<file path="config.mk">
export PLATFORM = ihp-sg13g2
export DESIGN_NAME = id_alu_issue
export DESIGN_NICKNAME = d
export VERILOG_FILES = /design/src/rtl/id_alu_issue.sv
export SDC_FILE = /design/constraint.sdc
export NUM_CORES = 1
export LEC_CHECK = 0
export BUFFER_PORTS_ARGS = -buffer_cell sg13g2_buf_1
export CAP_MARGIN = 20
export CORE_MARGIN = 22
export CORE_UTILIZATION = 55
export DETAILED_ROUTE_END_ITERATION = 10
export GPL_TIMING_DRIVEN = 0
export PLACE_DENSITY = 0.86
export RECOVER_POWER = 50
export SYNTH_ARGS = -nofsm -noshare
export SYNTH_HDL_FRONTEND = slang
export SYNTH_SLANG_ARGS = --single-unit
</file>
<file path="constraint.sdc">
create_clock -name clk -period 3.2 [get_ports clk]
set_clock_uncertainty 0.2 [all_clocks]
set_input_delay 0.32 -clock clk [delete_from_list [all_inputs] [get_ports clk]]
set_output_delay 0.32 -clock clk [all_outputs]
set_load 0.01 [all_outputs]
</file>
<file path="src/rtl/id_alu_issue.sv">
// Decode stage: turns a MIPS instruction into an ALU op, two operands and a destination.
// The result is registered into ID/EX, with stall/flush controls and a saturating illegal counter.
module id_alu_issue #(
   parameter int DATA_W = 32,
   parameter int CNT_W  = 16
) (
   input  logic              clk,
   input  logic              reset,
   input  logic [31:0]       if_instr,
   input  logic              if_valid,
   input  logic [DATA_W-1:0] rs_data,
   input  logic [DATA_W-1:0] rt_data,
   input  logic              stall,
   input  logic              flush,
   output logic              ex_valid,
   output logic [5:0]        ex_alu_op,
   output logic [DATA_W-1:0] ex_a,
   output logic [DATA_W-1:0] ex_b,
   output logic [4:0]        ex_rd,
   output logic              ex_reg_write,
   output logic              ex_illegal,
   output logic [CNT_W-1:0]  illegal_cnt
);

   logic [5:0]        opcode, funct;
   logic [15:0]       imm;
   logic [DATA_W-1:0] sext, zext, shamt_z;
   logic [5:0]        d_op;
   logic [DATA_W-1:0] d_a, d_b;
   logic [4:0]        d_rd;
   logic              d_legal;

   assign opcode  = if_instr[31:26];
   assign funct   = if_instr[5:0];
   assign imm     = if_instr[15:0];
   assign sext    = {{(DATA_W-16){imm[15]}}, imm};
   assign zext    = {{(DATA_W-16){1'b0}}, imm};
   assign shamt_z = {{(DATA_W-5){1'b0}}, if_instr[10:6]};

   // Illegal encodings fall through with d_legal=0 and bubble fields.
   always_comb begin
      d_op    = 6'b000000;
      d_a     = '0;
      d_b     = '0;
      d_rd    = 5'd0;
      d_legal = 1'b0;
      case (opcode)
         6'b000000: begin
            case (funct)
               6'b100000, 6'b100001, 6'b100010, 6'b100011,
               6'b100100, 6'b100101, 6'b100110, 6'b100111,
               6'b101010, 6'b101011: begin
                  d_op    = funct;
                  d_a     = rs_data;
                  d_b     = rt_data;
                  d_rd    = if_instr[15:11];
                  d_legal = 1'b1;
               end
               6'b000000, 6'b000010, 6'b000011: begin
                  d_op    = funct;
                  d_a     = rt_data;
                  d_b     = shamt_z;
                  d_rd    = if_instr[15:11];
                  d_legal = 1'b1;
               end
               6'b000100, 6'b000110, 6'b000111: begin
                  d_op    = funct;
                  d_a     = rt_data;
                  d_b     = rs_data;
                  d_rd    = if_instr[15:11];
                  d_legal = 1'b1;
               end
               default: d_legal = 1'b0;
            endcase
         end
         6'b001000: begin d_op = 6'b100000; d_a = rs_data; d_b = sext; d_rd = if_instr[20:16]; d_legal = 1'b1; end
         6'b001001: begin d_op = 6'b100001; d_a = rs_data; d_b = sext; d_rd = if_instr[20:16]; d_legal = 1'b1; end
         6'b001010: begin d_op = 6'b101010; d_a = rs_data; d_b = sext; d_rd = if_instr[20:16]; d_legal = 1'b1; end
         6'b001011: begin d_op = 6'b101011; d_a = rs_data; d_b = sext; d_rd = if_instr[20:16]; d_legal = 1'b1; end
         6'b001100: begin d_op = 6'b100100; d_a = rs_data; d_b = zext; d_rd = if_instr[20:16]; d_legal = 1'b1; end
         6'b001101: begin d_op = 6'b100101; d_a = rs_data; d_b = zext; d_rd = if_instr[20:16]; d_legal = 1'b1; end
         6'b001110: begin d_op = 6'b100110; d_a = rs_data; d_b = zext; d_rd = if_instr[20:16]; d_legal = 1'b1; end
         // LUI is executed as imm << 16 on the shifter.
         6'b001111: begin d_op = 6'b000000; d_a = zext; d_b = DATA_W'(16); d_rd = if_instr[20:16]; d_legal = 1'b1; end
         default:   d_legal = 1'b0;
      endcase
   end

   // Priority: reset > flush > stall > load. Stall holds every ex_* output and the counter.
   always_ff @(posedge clk) begin
      if (reset) begin
         ex_valid     <= 1'b0;
         ex_alu_op    <= 6'b000000;
         ex_a         <= '0;
         ex_b         <= '0;
         ex_rd        <= 5'd0;
         ex_reg_write <= 1'b0;
         ex_illegal   <= 1'b0;
         illegal_cnt  <= '0;
      end else if (flush) begin
         ex_valid     <= 1'b0;
         ex_alu_op    <= 6'b000000;
         ex_a         <= '0;
         ex_b         <= '0;
         ex_rd        <= 5'd0;
         ex_reg_write <= 1'b0;
         ex_illegal   <= 1'b0;
      end else if (!stall) begin
         ex_valid <= if_valid;
         if (if_valid && d_legal) begin
            ex_alu_op    <= d_op;
            ex_a         <= d_a;
            ex_b         <= d_b;
            ex_rd        <= d_rd;
            ex_reg_write <= (d_rd != 5'd0);
            ex_illegal   <= 1'b0;
         end else begin
            ex_alu_op    <= 6'b000000;
            ex_a         <= '0;
            ex_b         <= '0;
            ex_rd        <= 5'd0;
            ex_reg_write <= 1'b0;
            ex_illegal   <= if_valid;
            if (if_valid && (illegal_cnt != {CNT_W{1'b1}}))
               illegal_cnt <= illegal_cnt + CNT_W'(1);
         end
      end
   end

endmodule

</file>
; ---- After elaboration in Yosys (flattened, before gate mapping)
; Cells that the tools add are included.
[op_classes]
eq_ne = 24
reduce_logical = 16
add_sub_neg = 1
bitwise = 3
n_mux = 16
[op_table]
columns = operator, n
row1 = one-hot mux 32 bit (3 select lines), 2
row2 = one-hot mux 32 bit (4 select lines), 1
row3 = 2-to-1 mux 32 bit, 2
row4 = one-hot mux 32 bit (2 select lines), 1
row5 = equality test 6 bit (second input constant), 10
row6 = equality test 6 x 4 -> 1 bit (second input constant), 8
row7 = one-hot mux 6 bit (8 select lines), 1
row8 = equality test 6 x 3 -> 1 bit (second input constant), 3
row9 = adder 16 x 1 -> 16 bit (second input constant), 1
row10 = != test 16 bit (second input constant), 1
row11 = OR reduction 16 bit, 1
row12 = equality test 6 x 2 -> 1 bit (second input constant), 2
row13 = logical NOT 6 bit, 2
row14 = 2-to-1 mux 6 bit, 2
row15 = 2-to-1 mux 5 bit, 2
row16 = one-hot mux 5 bit (2 select lines), 1
row17 = OR reduction 10 bit, 1
row18 = OR reduction 3 bit, 3
row19 = OR reduction 8 bit, 1
row20 = OR reduction 7 bit, 1
row21 = OR reduction 6 bit, 1
row22 = nonzero test 5 bit, 1
row23 = AND reduction 4 bit, 1
row24 = OR reduction 4 bit, 1
row25 = other kinds (5), 10
[word_totals]
wordCells = 68
input_bits = 101
reg_bits = 94

; ---- Logic depth before layout (Yosys ltp)
; Gate-level depths: netlist of the first run.
[logic_depth]
ltp_word = 7
ltp_mapped = 9
mapped_depth_nobuf = 5

; ---- Worst setup path after synthesis of the first run
; Ideal clock, no wire load.
[synth_timing]
path_kind = input to register
startpoint = input if_instr[2]
endpoint = register illegal_cnt[5]
path_slack_ns = 1.622
setup_ns = 0.122
path_stages = 8
arrival_ns = 1.257
path_cell_list = buf_4 nand2b_1 a21oi_1 and3_1 buf_1 buf_2 nor4_1 mux2_1
[synth_via]
elab_chain_cells = 7
word_cells_on_any_way = 22
cone_classes = 15 x eq/ne / 2 x mux / 1 x bitwise / 4 x reduce/logical
[synth_rtl]
columns = element, line_no
row1 = start: declaration, 9  ; input logic [31:0] if_instr,
row2 = "equality test 6 x 3 -> 1 bit, or another cell as far along", 49  ; case (funct)
row3 = OR reduction 16 bit (no source line) (*), n/a
row4 = 2-to-1 mux 1 bit (*), 49
row5 = one-hot mux 1 bit (2 select lines) (*), 47  ; case (opcode)
row6 = logical AND 1 bit (*), 110  ; if (if_valid && d_legal) begin
row7 = inverter 1 bit (no source line) (*), n/a
row8 = AND reduction 4 bit (no source line) (*), n/a
row9 = end signal: assignment, 125  ; illegal_cnt <= illegal_cnt + CNT_W'(1);
row10 = end: declaration, 22  ; output logic [CNT_W-1:0] illegal_cnt
; Mark *: on every way between the ends. The rest lies on a longest branch, timed or not.
; A chain may end at the register's enable or synchronous reset.

; ---- Worst setup path in the final report of the first run
[layout_timing]
startpoint = input if_instr[28]
endpoint = register ex_a[12]
[layout_via]
elab_chain_cells = 5
word_cells_on_any_way = 15
cone_classes = 8 x eq/ne / 3 x mux / 4 x reduce/logical
[layout_rtl]
columns = element, line_no
row1 = equality test 6 x 4 -> 1 bit, 47
row2 = OR reduction 8 bit (no source line), n/a
row3 = one-hot mux 1 bit (2 select lines), 47
row4 = logical AND 1 bit, 110
row5 = 2-to-1 mux 32 bit (*), 110
row6 = end signal: assignment, 103  ; ex_a <= '0;
row7 = end signal: assignment, 112  ; ex_a <= d_a;
row8 = end signal: assignment, 119  ; ex_a <= '0;
row9 = end: declaration, 17  ; output logic [DATA_W-1:0] ex_a,
; Marked as above.

==> impl_metrics.env, run 1 <==
export IMPL_insertion_delay_ns=0.33
export IMPL_crit_arrival_ns=1.97
export IMPL_max_freq_ghz=0.5044
export IMPL_p_switching_mw=0.3947
export IMPL_grt_total_usage_pct=12.13
export IMPL_path_cells="buf_1, nor4_1, and2_1, buf_2, buf_4, buf_1, and2_1, buf_4, buf_2, buf_1, a221oi_1, o21ai_1"
export IMPL_ant_nets=0
export IMPL_ys_seq_area_share_pct=48.88
export IMPL_globalplace_congestion=0.5722
export IMPL_cts_root_buf="buf_4"
export IMPL_ys_ff_latch=93
export IMPL_fin_hold_ws_ns=0.01440
export IMPL_r2r_start="illegal_cnt[1]"
export IMPL_overflow=0
export IMPL_cts_buffers=17
export IMPL_pre_cts_ws_ns=0.9511
export IMPL_post_cts_resized=0
export IMPL_p_clk_share_pct=28.1
export IMPL_rsz0062_at_grt="false"
export IMPL_yosysWarnings=1
export IMPL_wl_per_cell_um=29.91
export IMPL_path_class="input port to flop"
export IMPL_clockBufferDepth=2
export IMPL_die_y_um=174.2
export IMPL_worst_pin_slew_ns=0.3905
export IMPL_drive_above_1_share_pct=5.496
export IMPL_critical_path_required_ns=3.19
export IMPL_nWellTaps=0
export IMPL_antennaDiodeCount=0
export IMPL_outcome="finished with violations"
export IMPL_min_to="ex_a[19]"
export IMPL_reg2reg_depth=7
export IMPL_final_setup_worst_slack_ns=1.217
export IMPL_seqPwrFrac_pct=65.6
export IMPL_synthCells=576
export IMPL_cp_end_kind="flop"
export IMPL_clock_sinks=93
export IMPL_leakage_nw=341.2
export IMPL_setup_viol=0
export IMPL_ys_flop_type="dfrbpq_1"
export IMPL_synthMuxAreaShare_pct=3.309
export IMPL_io_pins=195
export IMPL_peakVddDrop_v=0.003948
export IMPL_hold_viol=0
export IMPL_placed_cells=893
export IMPL_powerDensity_nw_per_um2=196.4
export IMPL_drc=0
export IMPL_finalSetupTns_ns=0
export IMPL_synthToLayoutAreaGrowth_pct=31.57
export IMPL_maxSlewHeadroom_pct=84.42
export IMPL_grt_pass1_vias=5708
export IMPL_r2r_end="illegal_cnt[12]"
export IMPL_hold_depth=3
export IMPL_r2r_setup_slack_ns=1.52
export IMPL_critPathLaunchType="input port"
export IMPL_fin_cells=928
export IMPL_drv_fanout=1
export IMPL_post_route_period_util_pct=61.96
export IMPL_synth_xor_area_share_pct=0
export IMPL_cts_tree="built"
export IMPL_crit_path_top_delay_cell="nor4_1"
export IMPL_synth_top_area_share_pct=48.88
export IMPL_routed_wirelength_um=27760
export IMPL_hpwl_um=22780
export IMPL_fin_crit_ns=1.983
export IMPL_synth_distinct_cells=33
export IMPL_synth_area_leader_cell="dfrbpq_1"
export IMPL_wl_metal2_um=14230
export IMPL_die_w_um=174.2
export IMPL_avgSynthCellArea_sq_um=16.18
export IMPL_p_int_mw=2.013
export IMPL_routed_wl_metal3_um=11130
export IMPL_comb_power_share_pct=6.3
export IMPL_grt_pass1_wl_um=41350
export IMPL_synth_simple_area_share_pct=20.44
export IMPL_firstDrtPassIters=4
export IMPL_metal4WireLength_um=2364
export IMPL_report_final_slew_viol_count=0
export IMPL_clk_pin_slew_ns=0.04
export IMPL_final_common_cell="buf_1"
export IMPL_p_sw_share_pct=16.39
export IMPL_ys_top_cells_by_area="dfrbpq_1 49%, a221oi_1 8.6%, o21ai_1 5.7%"
export IMPL_start_util_pct=55.75
export IMPL_min_path_type="input port to flop"
export IMPL_initialDrtViolationCount=415
export IMPL_slowest_delay_ns=0.21
export IMPL_cp_max_fo=8
export IMPL_dieArea_sq_um=30340
export IMPL_crit_top_cell="buf_1"
export IMPL_coreArea_sq_um=16720
export IMPL_io_buffers=183
export IMPL_htree_levels=4
export IMPL_via_per_inst=6.218
export IMPL_drv_cap=0
export IMPL_synth_compound_area_share_pct=20.77
export IMPL_layout_common_cells="255 x buf_1, 93 x dfrbpq_1, 93 x tiehi"
export IMPL_synth_comb_area_leader="compound AO/OA/AOI/OAI gates"
export IMPL_grt_start_max_net_pins=17
export IMPL_antenna_found_initial=0
export IMPL_num_rows=34
export IMPL_final_net_count=1028
export IMPL_vias=5770
export IMPL_syn_area_sq_um=9321
export IMPL_hold_start="rs_data[19]"
export IMPL_violations="max-fanout violations"
-- power groups by stage --
stage	combinational (mW)	clock (mW)	sequential, mW
final	0.153	0.676	1.58
after global routing	0.167	0.727	1.58
after CTS	0.147	0.684	1.58
after detailed placement	0.135	0	1.60
after global placement	0.121	0	1.60
after floorplan	0.0652	0	1.60
-- sequential cells by signal (all words and copies together), names as in the netlist --
signal        flops
ex_rd             5
ex_alu_op         5
ex_b             32
ex_illegal        1
ex_reg_write      1
ex_a             32
illegal_cnt      16
ex_valid          1
-- worst max-delay path by stage --
stage / slack (ns) / from / end / depth (start not counted)
after floorplan: 1.62 / if_instr[2] / illegal_cnt[5] / 8
after global routing: 1.12 / if_instr[28] / ex_a[15] / 12
after global placement: 1.26 / if_instr[28] / ex_b[31] / 9
after detailed placement: 0.95 / if_instr[2] / ex_b[15] / 11
after CTS: 1.29 / if_instr[2] / ex_b[31] / 11
final: 1.22 / if_instr[28] / ex_a[12] / 12
-- layout make-up --
cell class / count / area, sq um
sequential: 93 / 4556
fill: 787 / 4454
multi-input combinational: 402 / 4139
timing repair buffer: 240 / 1878
tie: 94 / 682.2
buffer: 56 / 475.4
clock buffer: 17 / 391.9
inverter: 23 / 125.2
clock inverter: 3 / 16.33
-- metrics by stage --
stage / instance area [sq um] / power [mW] / utilization, %
finish: 12260 / 2.408 / 73.36
CTS: 12270 / 2.410 / 73.42
global route: 12260 / 2.472 / 73.36
detailed placement: 11620 / 1.732 / 69.51
global placement: 11320 / 1.718 / 67.69
floorplan: 9988 / 1.663 / -
-- critical path, delay by kind of cell --
family,cells,cell delay [ns]
buffers and inverters,7,0.89
AO/OA/AOI/OAI,2,0.28
AND/OR/NAND/NOR,3,0.48
-- synth_stat cells (all sizes together) (14+ instances only) --
cell type and number:
nor2 24, nand3 14, nand4 14, a221oi 55, o21ai 59, a21oi 32
dfrbpq 93, inv 23, buf 56, and2 38, mux2 17, nand2 74
-- layer usage --
layer   up-vias  share of wire (%)  GRT usage, %
Metal5        -               0.12             0
Metal1     2768                  -             -
Metal4        4                8.5         1.118
Metal2     2677                 51         32.54
Metal3      321                 40         16.92
-- kinds of logic (layout without fill, tap and decap cells) --
| logic type | count (synthesis) | after routing |
|---|---|---|
| AND/OR/NAND/NOR | 213 | 213 |
| AO/OA/AOI/OAI | 172 | 172 |
| flip-flops | 93 | 93 |
| buffers and inverters | 79 | 339 |
| multiplexers | 17 | 17 |
| other | 2 | 94 |
-- repair_timing --
action                                 CTS  global route
hold buffers                            15             0
setup buffers                            0             0
endpoints found under the hold margin   15             0
Note: power is estimated with default switching activity, not from simulation.
==> inputs of run 2 (changes only) <==
--- a/config.mk
+++ b/config.mk
@@ -8,10 +8,10 @@
 export BUFFER_PORTS_ARGS = -buffer_cell sg13g2_buf_1
 export CAP_MARGIN = 20
 export CORE_MARGIN = 22
-export CORE_UTILIZATION = 55
+export CORE_UTILIZATION = 47
 export DETAILED_ROUTE_END_ITERATION = 10
 export GPL_TIMING_DRIVEN = 0
-export PLACE_DENSITY = 0.86
+export PLACE_DENSITY = 0.78
 export RECOVER_POWER = 50
 export SYNTH_ARGS = -nofsm -noshare
 export SYNTH_HDL_FRONTEND = slang
==> constraint.sdc (replaced) <==
create_clock -name clk -period 1.6 [get_ports clk]
set_clock_uncertainty 0.2 [all_clocks]
set_input_delay 0.16 -clock clk [delete_from_list [all_inputs] [get_ports clk]]
set_output_delay 0.16 -clock clk [all_outputs]
set_load 0.01 [all_outputs]
==> run 2 against run 1 <==
  * The flow still finishes with violations (max-fanout violations)
  * Via count increased by 7.3%
  * Highest routed layer unchanged
  * Die area increased by 13%
  * Hold slack got worse by 0.0068 ns
  * Sequential cell count unchanged
  * Utilization decreased by 1.9 points
  * Total power increased by 140%
  * Clock power increased to 3.3 times the previous value
  * Critical path depth decreased by 2
  * Count of clock-buffer cells in the layout unchanged
==> impl_metrics.env, run 2 (synthesis gave the netlist of run 1 again) <==
export IMPL_critPathLaunchType="input port"
export IMPL_io_buffers=183
export IMPL_min_to="ex_alu_op[1]"
export IMPL_hold_depth=4
export IMPL_cts_root_buf="buf_8"
export IMPL_insertion_delay_ns=0.30
export IMPL_fin_crit_ns=1.573
export IMPL_clk_pin_slew_ns=0.03
export IMPL_ant_nets=0
export IMPL_pre_cts_ws_ns=-0.5544
export IMPL_antenna_found_initial=0
export IMPL_reg_top3="ex_a: 32 flops, ex_b: 32 flops, illegal_cnt: 16 flops"
export IMPL_finalPower_mw=5.819
export IMPL_grt_pass1_vias=6007
export IMPL_path_class="input port to flop"
export IMPL_crit_path_top_delay_cell="a221oi_1"
export IMPL_clock_sinks=93
export IMPL_min_path_type="input port to flop"
export IMPL_multi_input_area_sq_um=4168
export IMPL_io_pins=195
export IMPL_final_common_cell="buf_1"
export IMPL_crit_top_cell="buf_1"
export IMPL_final_setup_worst_slack_ns=0.02710
export IMPL_nWellTaps=0
export IMPL_cts_buffers=17
export IMPL_report_final_slew_viol_count=0
export IMPL_hpwl_um=22810
export IMPL_drive_above_1_share_pct=7.822
export IMPL_finalCoreUtilization_pct=71.45
export IMPL_path_delay_family="buffers and inverters"
export IMPL_vias=6190
export IMPL_num_rows=37
export IMPL_r2r_start="illegal_cnt[0]"
export IMPL_cp_end_kind="flop"
export IMPL_maxSlewHeadroom_pct=82.88
export IMPL_drv_cap=0
export IMPL_initialDrtViolationCount=502
export IMPL_worst_pin_slew_ns=0.4293
export IMPL_grt_start_max_net_pins=17
export IMPL_start_util_pct=47.38
export IMPL_die_w_um=184.8
export IMPL_drv_fanout=1
export IMPL_synthToLayoutAreaGrowth_pct=50.79
export IMPL_fillerInstances=895
export IMPL_fin_hold_ws_ns=0.007613
export IMPL_layout_common_cells="238 x buf_1, 93 x dfrbpq_1, 93 x tiehi"
export IMPL_overflow=0
export IMPL_via_per_inst=6.129
export IMPL_routed_wl_metal3_um=12450
export IMPL_leakage_nw=455.0
export IMPL_grt_pass1_wl_um=44470
export IMPL_hold_start="if_instr[26]"
export IMPL_worst_path_buf_inv=5
export IMPL_grt_total_usage_pct=11.87
export IMPL_r2r_end="illegal_cnt[3]"
export IMPL_globalplace_congestion=0.5678
export IMPL_outcome="finished with violations"
export IMPL_final_net_count=1110
export IMPL_powerDensity_nw_per_um2=414.0
export IMPL_htree_levels=4
export IMPL_post_route_period_util_pct=98.31
export IMPL_final_area_sq_um=14050
export IMPL_die_y_um=184.8
export IMPL_cp_max_fo=8
export IMPL_slowest_delay_ns=0.22
export IMPL_setup_viol=0
export IMPL_routed_wirelength_um=30970
export IMPL_drc=0
export IMPL_firstDrtPassIters=5
export IMPL_seq_area_sq_um=4556
export IMPL_violations="max-fanout violations"
export IMPL_r2r_setup_slack_ns=0.08
export IMPL_max_freq_ghz=0.6358
export IMPL_cts_tree="built"
export IMPL_coreArea_sq_um=19670
export IMPL_hold_viol=0
export IMPL_crit_arrival_ns=1.55
export IMPL_antennaDiodeCount=0
export IMPL_wl_per_cell_um=30.66
export IMPL_wl_metal2_um=14710
export IMPL_dieArea_sq_um=34160
export IMPL_clockBufferDepth=2
export IMPL_critical_path_required_ns=1.58
export IMPL_place_area_sq_um=11620
export IMPL_peakVddDrop_v=0.008837
export IMPL_reg2reg_depth=8
export IMPL_path_cells="buf_1, nand3_1, and3_1, buf_1, a21o_1, buf_2, buf_2, buf_1, a221oi_1, o21ai_1"
export IMPL_metal4WireLength_um=3735
==> run 2: changes by cell type in the layout (fill, tap and decap cells not counted), moves of 2 or more <==
cell	change
buf_1	-17
buf_16	+16
buf_2	+10
buf_4	+12
buf_8	-14
dlygate4sd3_1	+75
nor4_1	-2
nor4_2	+2
==> run 2: report_power, final <==
part / switching, mW / internal (mW)
Sequential: 0.00431 / 3.16
Clock: 0.719 / 1.50
Combinational: 0.221 / 0.212
Total: 0.945 / 4.87
==> run 2: final cells by class <==
| cell class | count | share of cell area [%] |
|---|---|---|
| sequential | 93 | 32.42 |
| multi-input combinational | 402 | 29.65 |
| timing repair buffer | 323 | 23.41 |
| clock buffer | 17 | 5.332 |
| tie | 94 | 4.854 |
| buffer | 55 | 3.331 |
| inverter | 23 | 0.8908 |
| clock inverter | 3 | 0.1162 |
==> run 2: routing by layer <==
layer   track usage [%]  vias up  part of all wire, %
Metal3            16.93      419                   40
Metal5                0        -                 0.25
Metal2            29.40     2813                   47
Metal4            3.031       18                   12
Metal1                -     2940                    -
==> run 2: worst min-delay path, cell delays in order <==
cell and delay [ns]:
buf_1 0.10, a21oi_1 0.08, a22oi_1 0.07, o21ai_1 0.07
==> run 2: what timing repair did <==
item	4_1_cts	5_1_grt
pin swaps	3	8
setup endpoints to repair	64	73
setup buffers	3	5
hold buffers	89	1
endpoints found under the hold margin	65	1
resized for setup	16	25
==> run 2: worst max-delay path by stage <==
stage	from	to	slack [ns]	depth (start not counted)
floorplan	illegal_cnt[1]	illegal_cnt[7]	0.17	5
global placement	if_instr[28]	ex_b[15]	-0.20	9
detailed placement	if_instr[2]	ex_b[15]	-0.55	11
CTS	if_instr[28]	ex_reg_write	0.004	10
global route	if_instr[2]	ex_reg_write	-0.00005	10
finish	if_instr[28]	ex_a[9]	0.03	10
==> run 2: through the flow <==
stage,TNS (ns),instances
global route,-0.00004541,1010
floorplan,0,668
CTS,0,1005
global placement,-8.583,851
detailed placement,-29.79,893
finish,0,1010
==> inputs of run 3 (changes only) <==
--- a/config.mk
+++ b/config.mk
@@ -6,12 +6,11 @@
 export NUM_CORES = 1
 export LEC_CHECK = 0
 export BUFFER_PORTS_ARGS = -buffer_cell sg13g2_buf_1
-export CAP_MARGIN = 20
 export CORE_MARGIN = 22
-export CORE_UTILIZATION = 47
+export CORE_UTILIZATION = 55
 export DETAILED_ROUTE_END_ITERATION = 10
 export GPL_TIMING_DRIVEN = 0
-export PLACE_DENSITY = 0.78
+export PLACE_DENSITY = 0.86
 export RECOVER_POWER = 50
 export SYNTH_ARGS = -nofsm -noshare
 export SYNTH_HDL_FRONTEND = slang
==> constraint.sdc (replaced) <==
create_clock -name clk -period 2 [get_ports clk]
set_clock_uncertainty 0.2 [all_clocks]
set_input_delay 0.2 -clock clk [delete_from_list [all_inputs] [get_ports clk]]
set_output_delay 0.2 -clock clk [all_outputs]
set_load 0.01 [all_outputs]
==> run 3 against run 2 <==
  * The flow still finishes with violations (max-fanout violations)
  * Global-route usage rose by 2.5 points
  * Design area shrank 2.5%
  * Cell count rose by 0.40%
  * Largest power group unchanged
  * Combinational power is 20% lower
==> impl_metrics.env, run 3 (synthesis gave the netlist of run 1 again) <==
export IMPL_outcome="finished with violations"
export IMPL_violations="max-fanout violations"
export IMPL_die_y_um=174.2
export IMPL_placed_cells=893
export IMPL_antennaDiodeCount=0
export IMPL_initialDrtViolationCount=624
export IMPL_crit_arrival_ns=1.97
export IMPL_reg_top3="ex_a: 32 flops, ex_b: 32 flops, illegal_cnt: 16 flops"
export IMPL_fin_crit_ns=1.948
export IMPL_final_common_cell="buf_1"
export IMPL_p_clk_share_pct=27.8
export IMPL_hold_viol=0
export IMPL_comb_power_share_pct=8.7
export IMPL_fin_cells=1014
export IMPL_finalCoreUtilization_pct=81.94
export IMPL_vias=6552
export IMPL_drv_fanout=1
export IMPL_overflow=0
export IMPL_routed_wirelength_um=32680
export IMPL_hpwl_um=22780
export IMPL_final_setup_worst_slack_ns=0.05241
export IMPL_p_int_mw=3.294
export IMPL_wl_metal2_um=15770
export IMPL_fillerInstances=620
export IMPL_cp_max_fo=8
export IMPL_cts_buffers=17
export IMPL_grt_pass1_wl_um=48850
export IMPL_critical_path_required_ns=2.02
export IMPL_rsz0062_at_grt="false"
export IMPL_layout_common_cells="247 x buf_1, 101 x dlygate4sd3_1, 93 x dfrbpq_1, 93 x tiehi, 73 x nand2_1"
export IMPL_max_freq_ghz=0.5135
export IMPL_pre_cts_ws_ns=-0.1289
export IMPL_ant_nets=0
export IMPL_io_buffers=183
export IMPL_io_pins=195
export IMPL_cts_root_buf="buf_4"
export IMPL_metal4WireLength_um=4749
export IMPL_routed_wl_metal3_um=12160
export IMPL_critPathLaunchType="input port"
export IMPL_drive_above_1_share_pct=6.016
export IMPL_clock_sinks=93
export IMPL_finalPower_mw=3.976
export IMPL_synthToLayoutAreaGrowth_pct=46.97
export IMPL_start_util_pct=55.75
export IMPL_peakVddDrop_v=0.005048
export IMPL_antenna_found_initial=0
export IMPL_leakage_nw=297.2
export IMPL_cp_end_kind="flop"
export IMPL_htree_levels=4
export IMPL_min_path_type="input port to flop"
export IMPL_worst_pin_slew_ns=0.3907
export IMPL_insertion_delay_ns=0.34
export IMPL_drc=0
export IMPL_final_net_count=1114
export IMPL_drv_cap=0
export IMPL_cts_tree="built"
export IMPL_maxSlewHeadroom_pct=84.42
export IMPL_seqPwrFrac_pct=63.5
export IMPL_coreArea_sq_um=16720
export IMPL_clockBufferDepth=2
export IMPL_setup_viol=0
export IMPL_powerDensity_nw_per_um2=290.2
export IMPL_cts_post_setup_buffers_inserted=0
export IMPL_post_route_period_util_pct=97.38
export IMPL_nWellTaps=0
export IMPL_clk_pin_slew_ns=0.04
export IMPL_top_layer_used="Metal4"
export IMPL_globalplace_congestion=0.5722
export IMPL_num_rows=34
export IMPL_firstDrtPassIters=4
export IMPL_grt_pass1_vias=6487
export IMPL_die_w_um=174.2
export IMPL_report_final_slew_viol_count=0
export IMPL_path_class="input port to flop"
export IMPL_p_sw_share_pct=17.13
export IMPL_via_per_inst=6.462
export IMPL_wl_per_cell_um=32.23
export IMPL_dieArea_sq_um=30340
export IMPL_p_switching_mw=0.6812
export IMPL_grt_total_usage_pct=14.38
export IMPL_grt_start_max_net_pins=17
[run 3: changes by cell type in the layout (fill, tap and decap cells not counted), sizes merged]
cell and delta:
buf -7, dlygate4sd3 +11
[run 3: per-layer routing]
layer / vias to the layer above / GRT usage, %
Metal3: 561 / 18.35
Metal1: 2941 / -
Metal4: 0 / 3.922
Metal2: 3050 / 38.25
Metal5: - / 0
[run 3: final timing paths]
path | startpoint | end | slack (ns) | depth (start not counted)
worst min register to register | ex_b[6] | ex_b[6] | 0.08 | 2
worst min-delay path | reset | illegal_cnt[1] | 0.01 | 4
worst max-delay path | if_instr[28] | ex_a[17] | 0.05 | 12
worst max register to register | illegal_cnt[1] | illegal_cnt[12] | 0.31 | 7
[run 3: cell type report]
class	instances	area [sq um]	share of cell area, %
buffer	56	477.2	3.483
clock buffer	17	391.9	2.861
clock inverter	3	16.33	0.1192
inverter	23	125.2	0.9139
multi-input combinational	402	4155	30.33
sequential	93	4556	33.26
tie	94	682.2	4.980
timing repair buffer	326	3295	24.05
[run 3: power by group through the flow]
stage / Sequential (mW) / Combinational, mW / Clock [mW]
2_1_floorplan: 2.56 / 0.104 / 0
3_3_place_gp: 2.55 / 0.194 / 0
3_5_place_dp: 2.55 / 0.216 / 0
4_1_cts: 2.53 / 0.318 / 1.09
5_1_grt: 2.52 / 0.368 / 1.18
6_report: 2.53 / 0.346 / 1.10
[run 3: worst max-delay path, cell delays in order]
cell	delay, ns
buf_1	0.11
nor4_2	0.17
and2_1	0.12
buf_2	0.10
buf_4	0.11
buf_2	0.14
and3_1	0.14
buf_1	0.08
buf_2	0.14
a21oi_1	0.11
a221oi_1	0.16
dlygate4sd3_1	0.41
[run 3: metrics by stage]
step	TNS [ns]	hold WS [ns]	area (sq um)
6_report	0	0.01146	13700
5_1_grt	0	0.02006	13700
4_1_cts	0	0.002809	13680
3_5_place_dp	-1.944	0.07459	11620
3_3_place_gp	0	0.07055	11320
2_1_floorplan	0	0.08767	9988
[run 3: what timing repair did]
action                                  in CTS  in global routing
hold endpoints to repair                    67                  0
hold buffers                               101                  0
endpoints found under the setup margin       0                 15
gates resized for setup                      0                  9
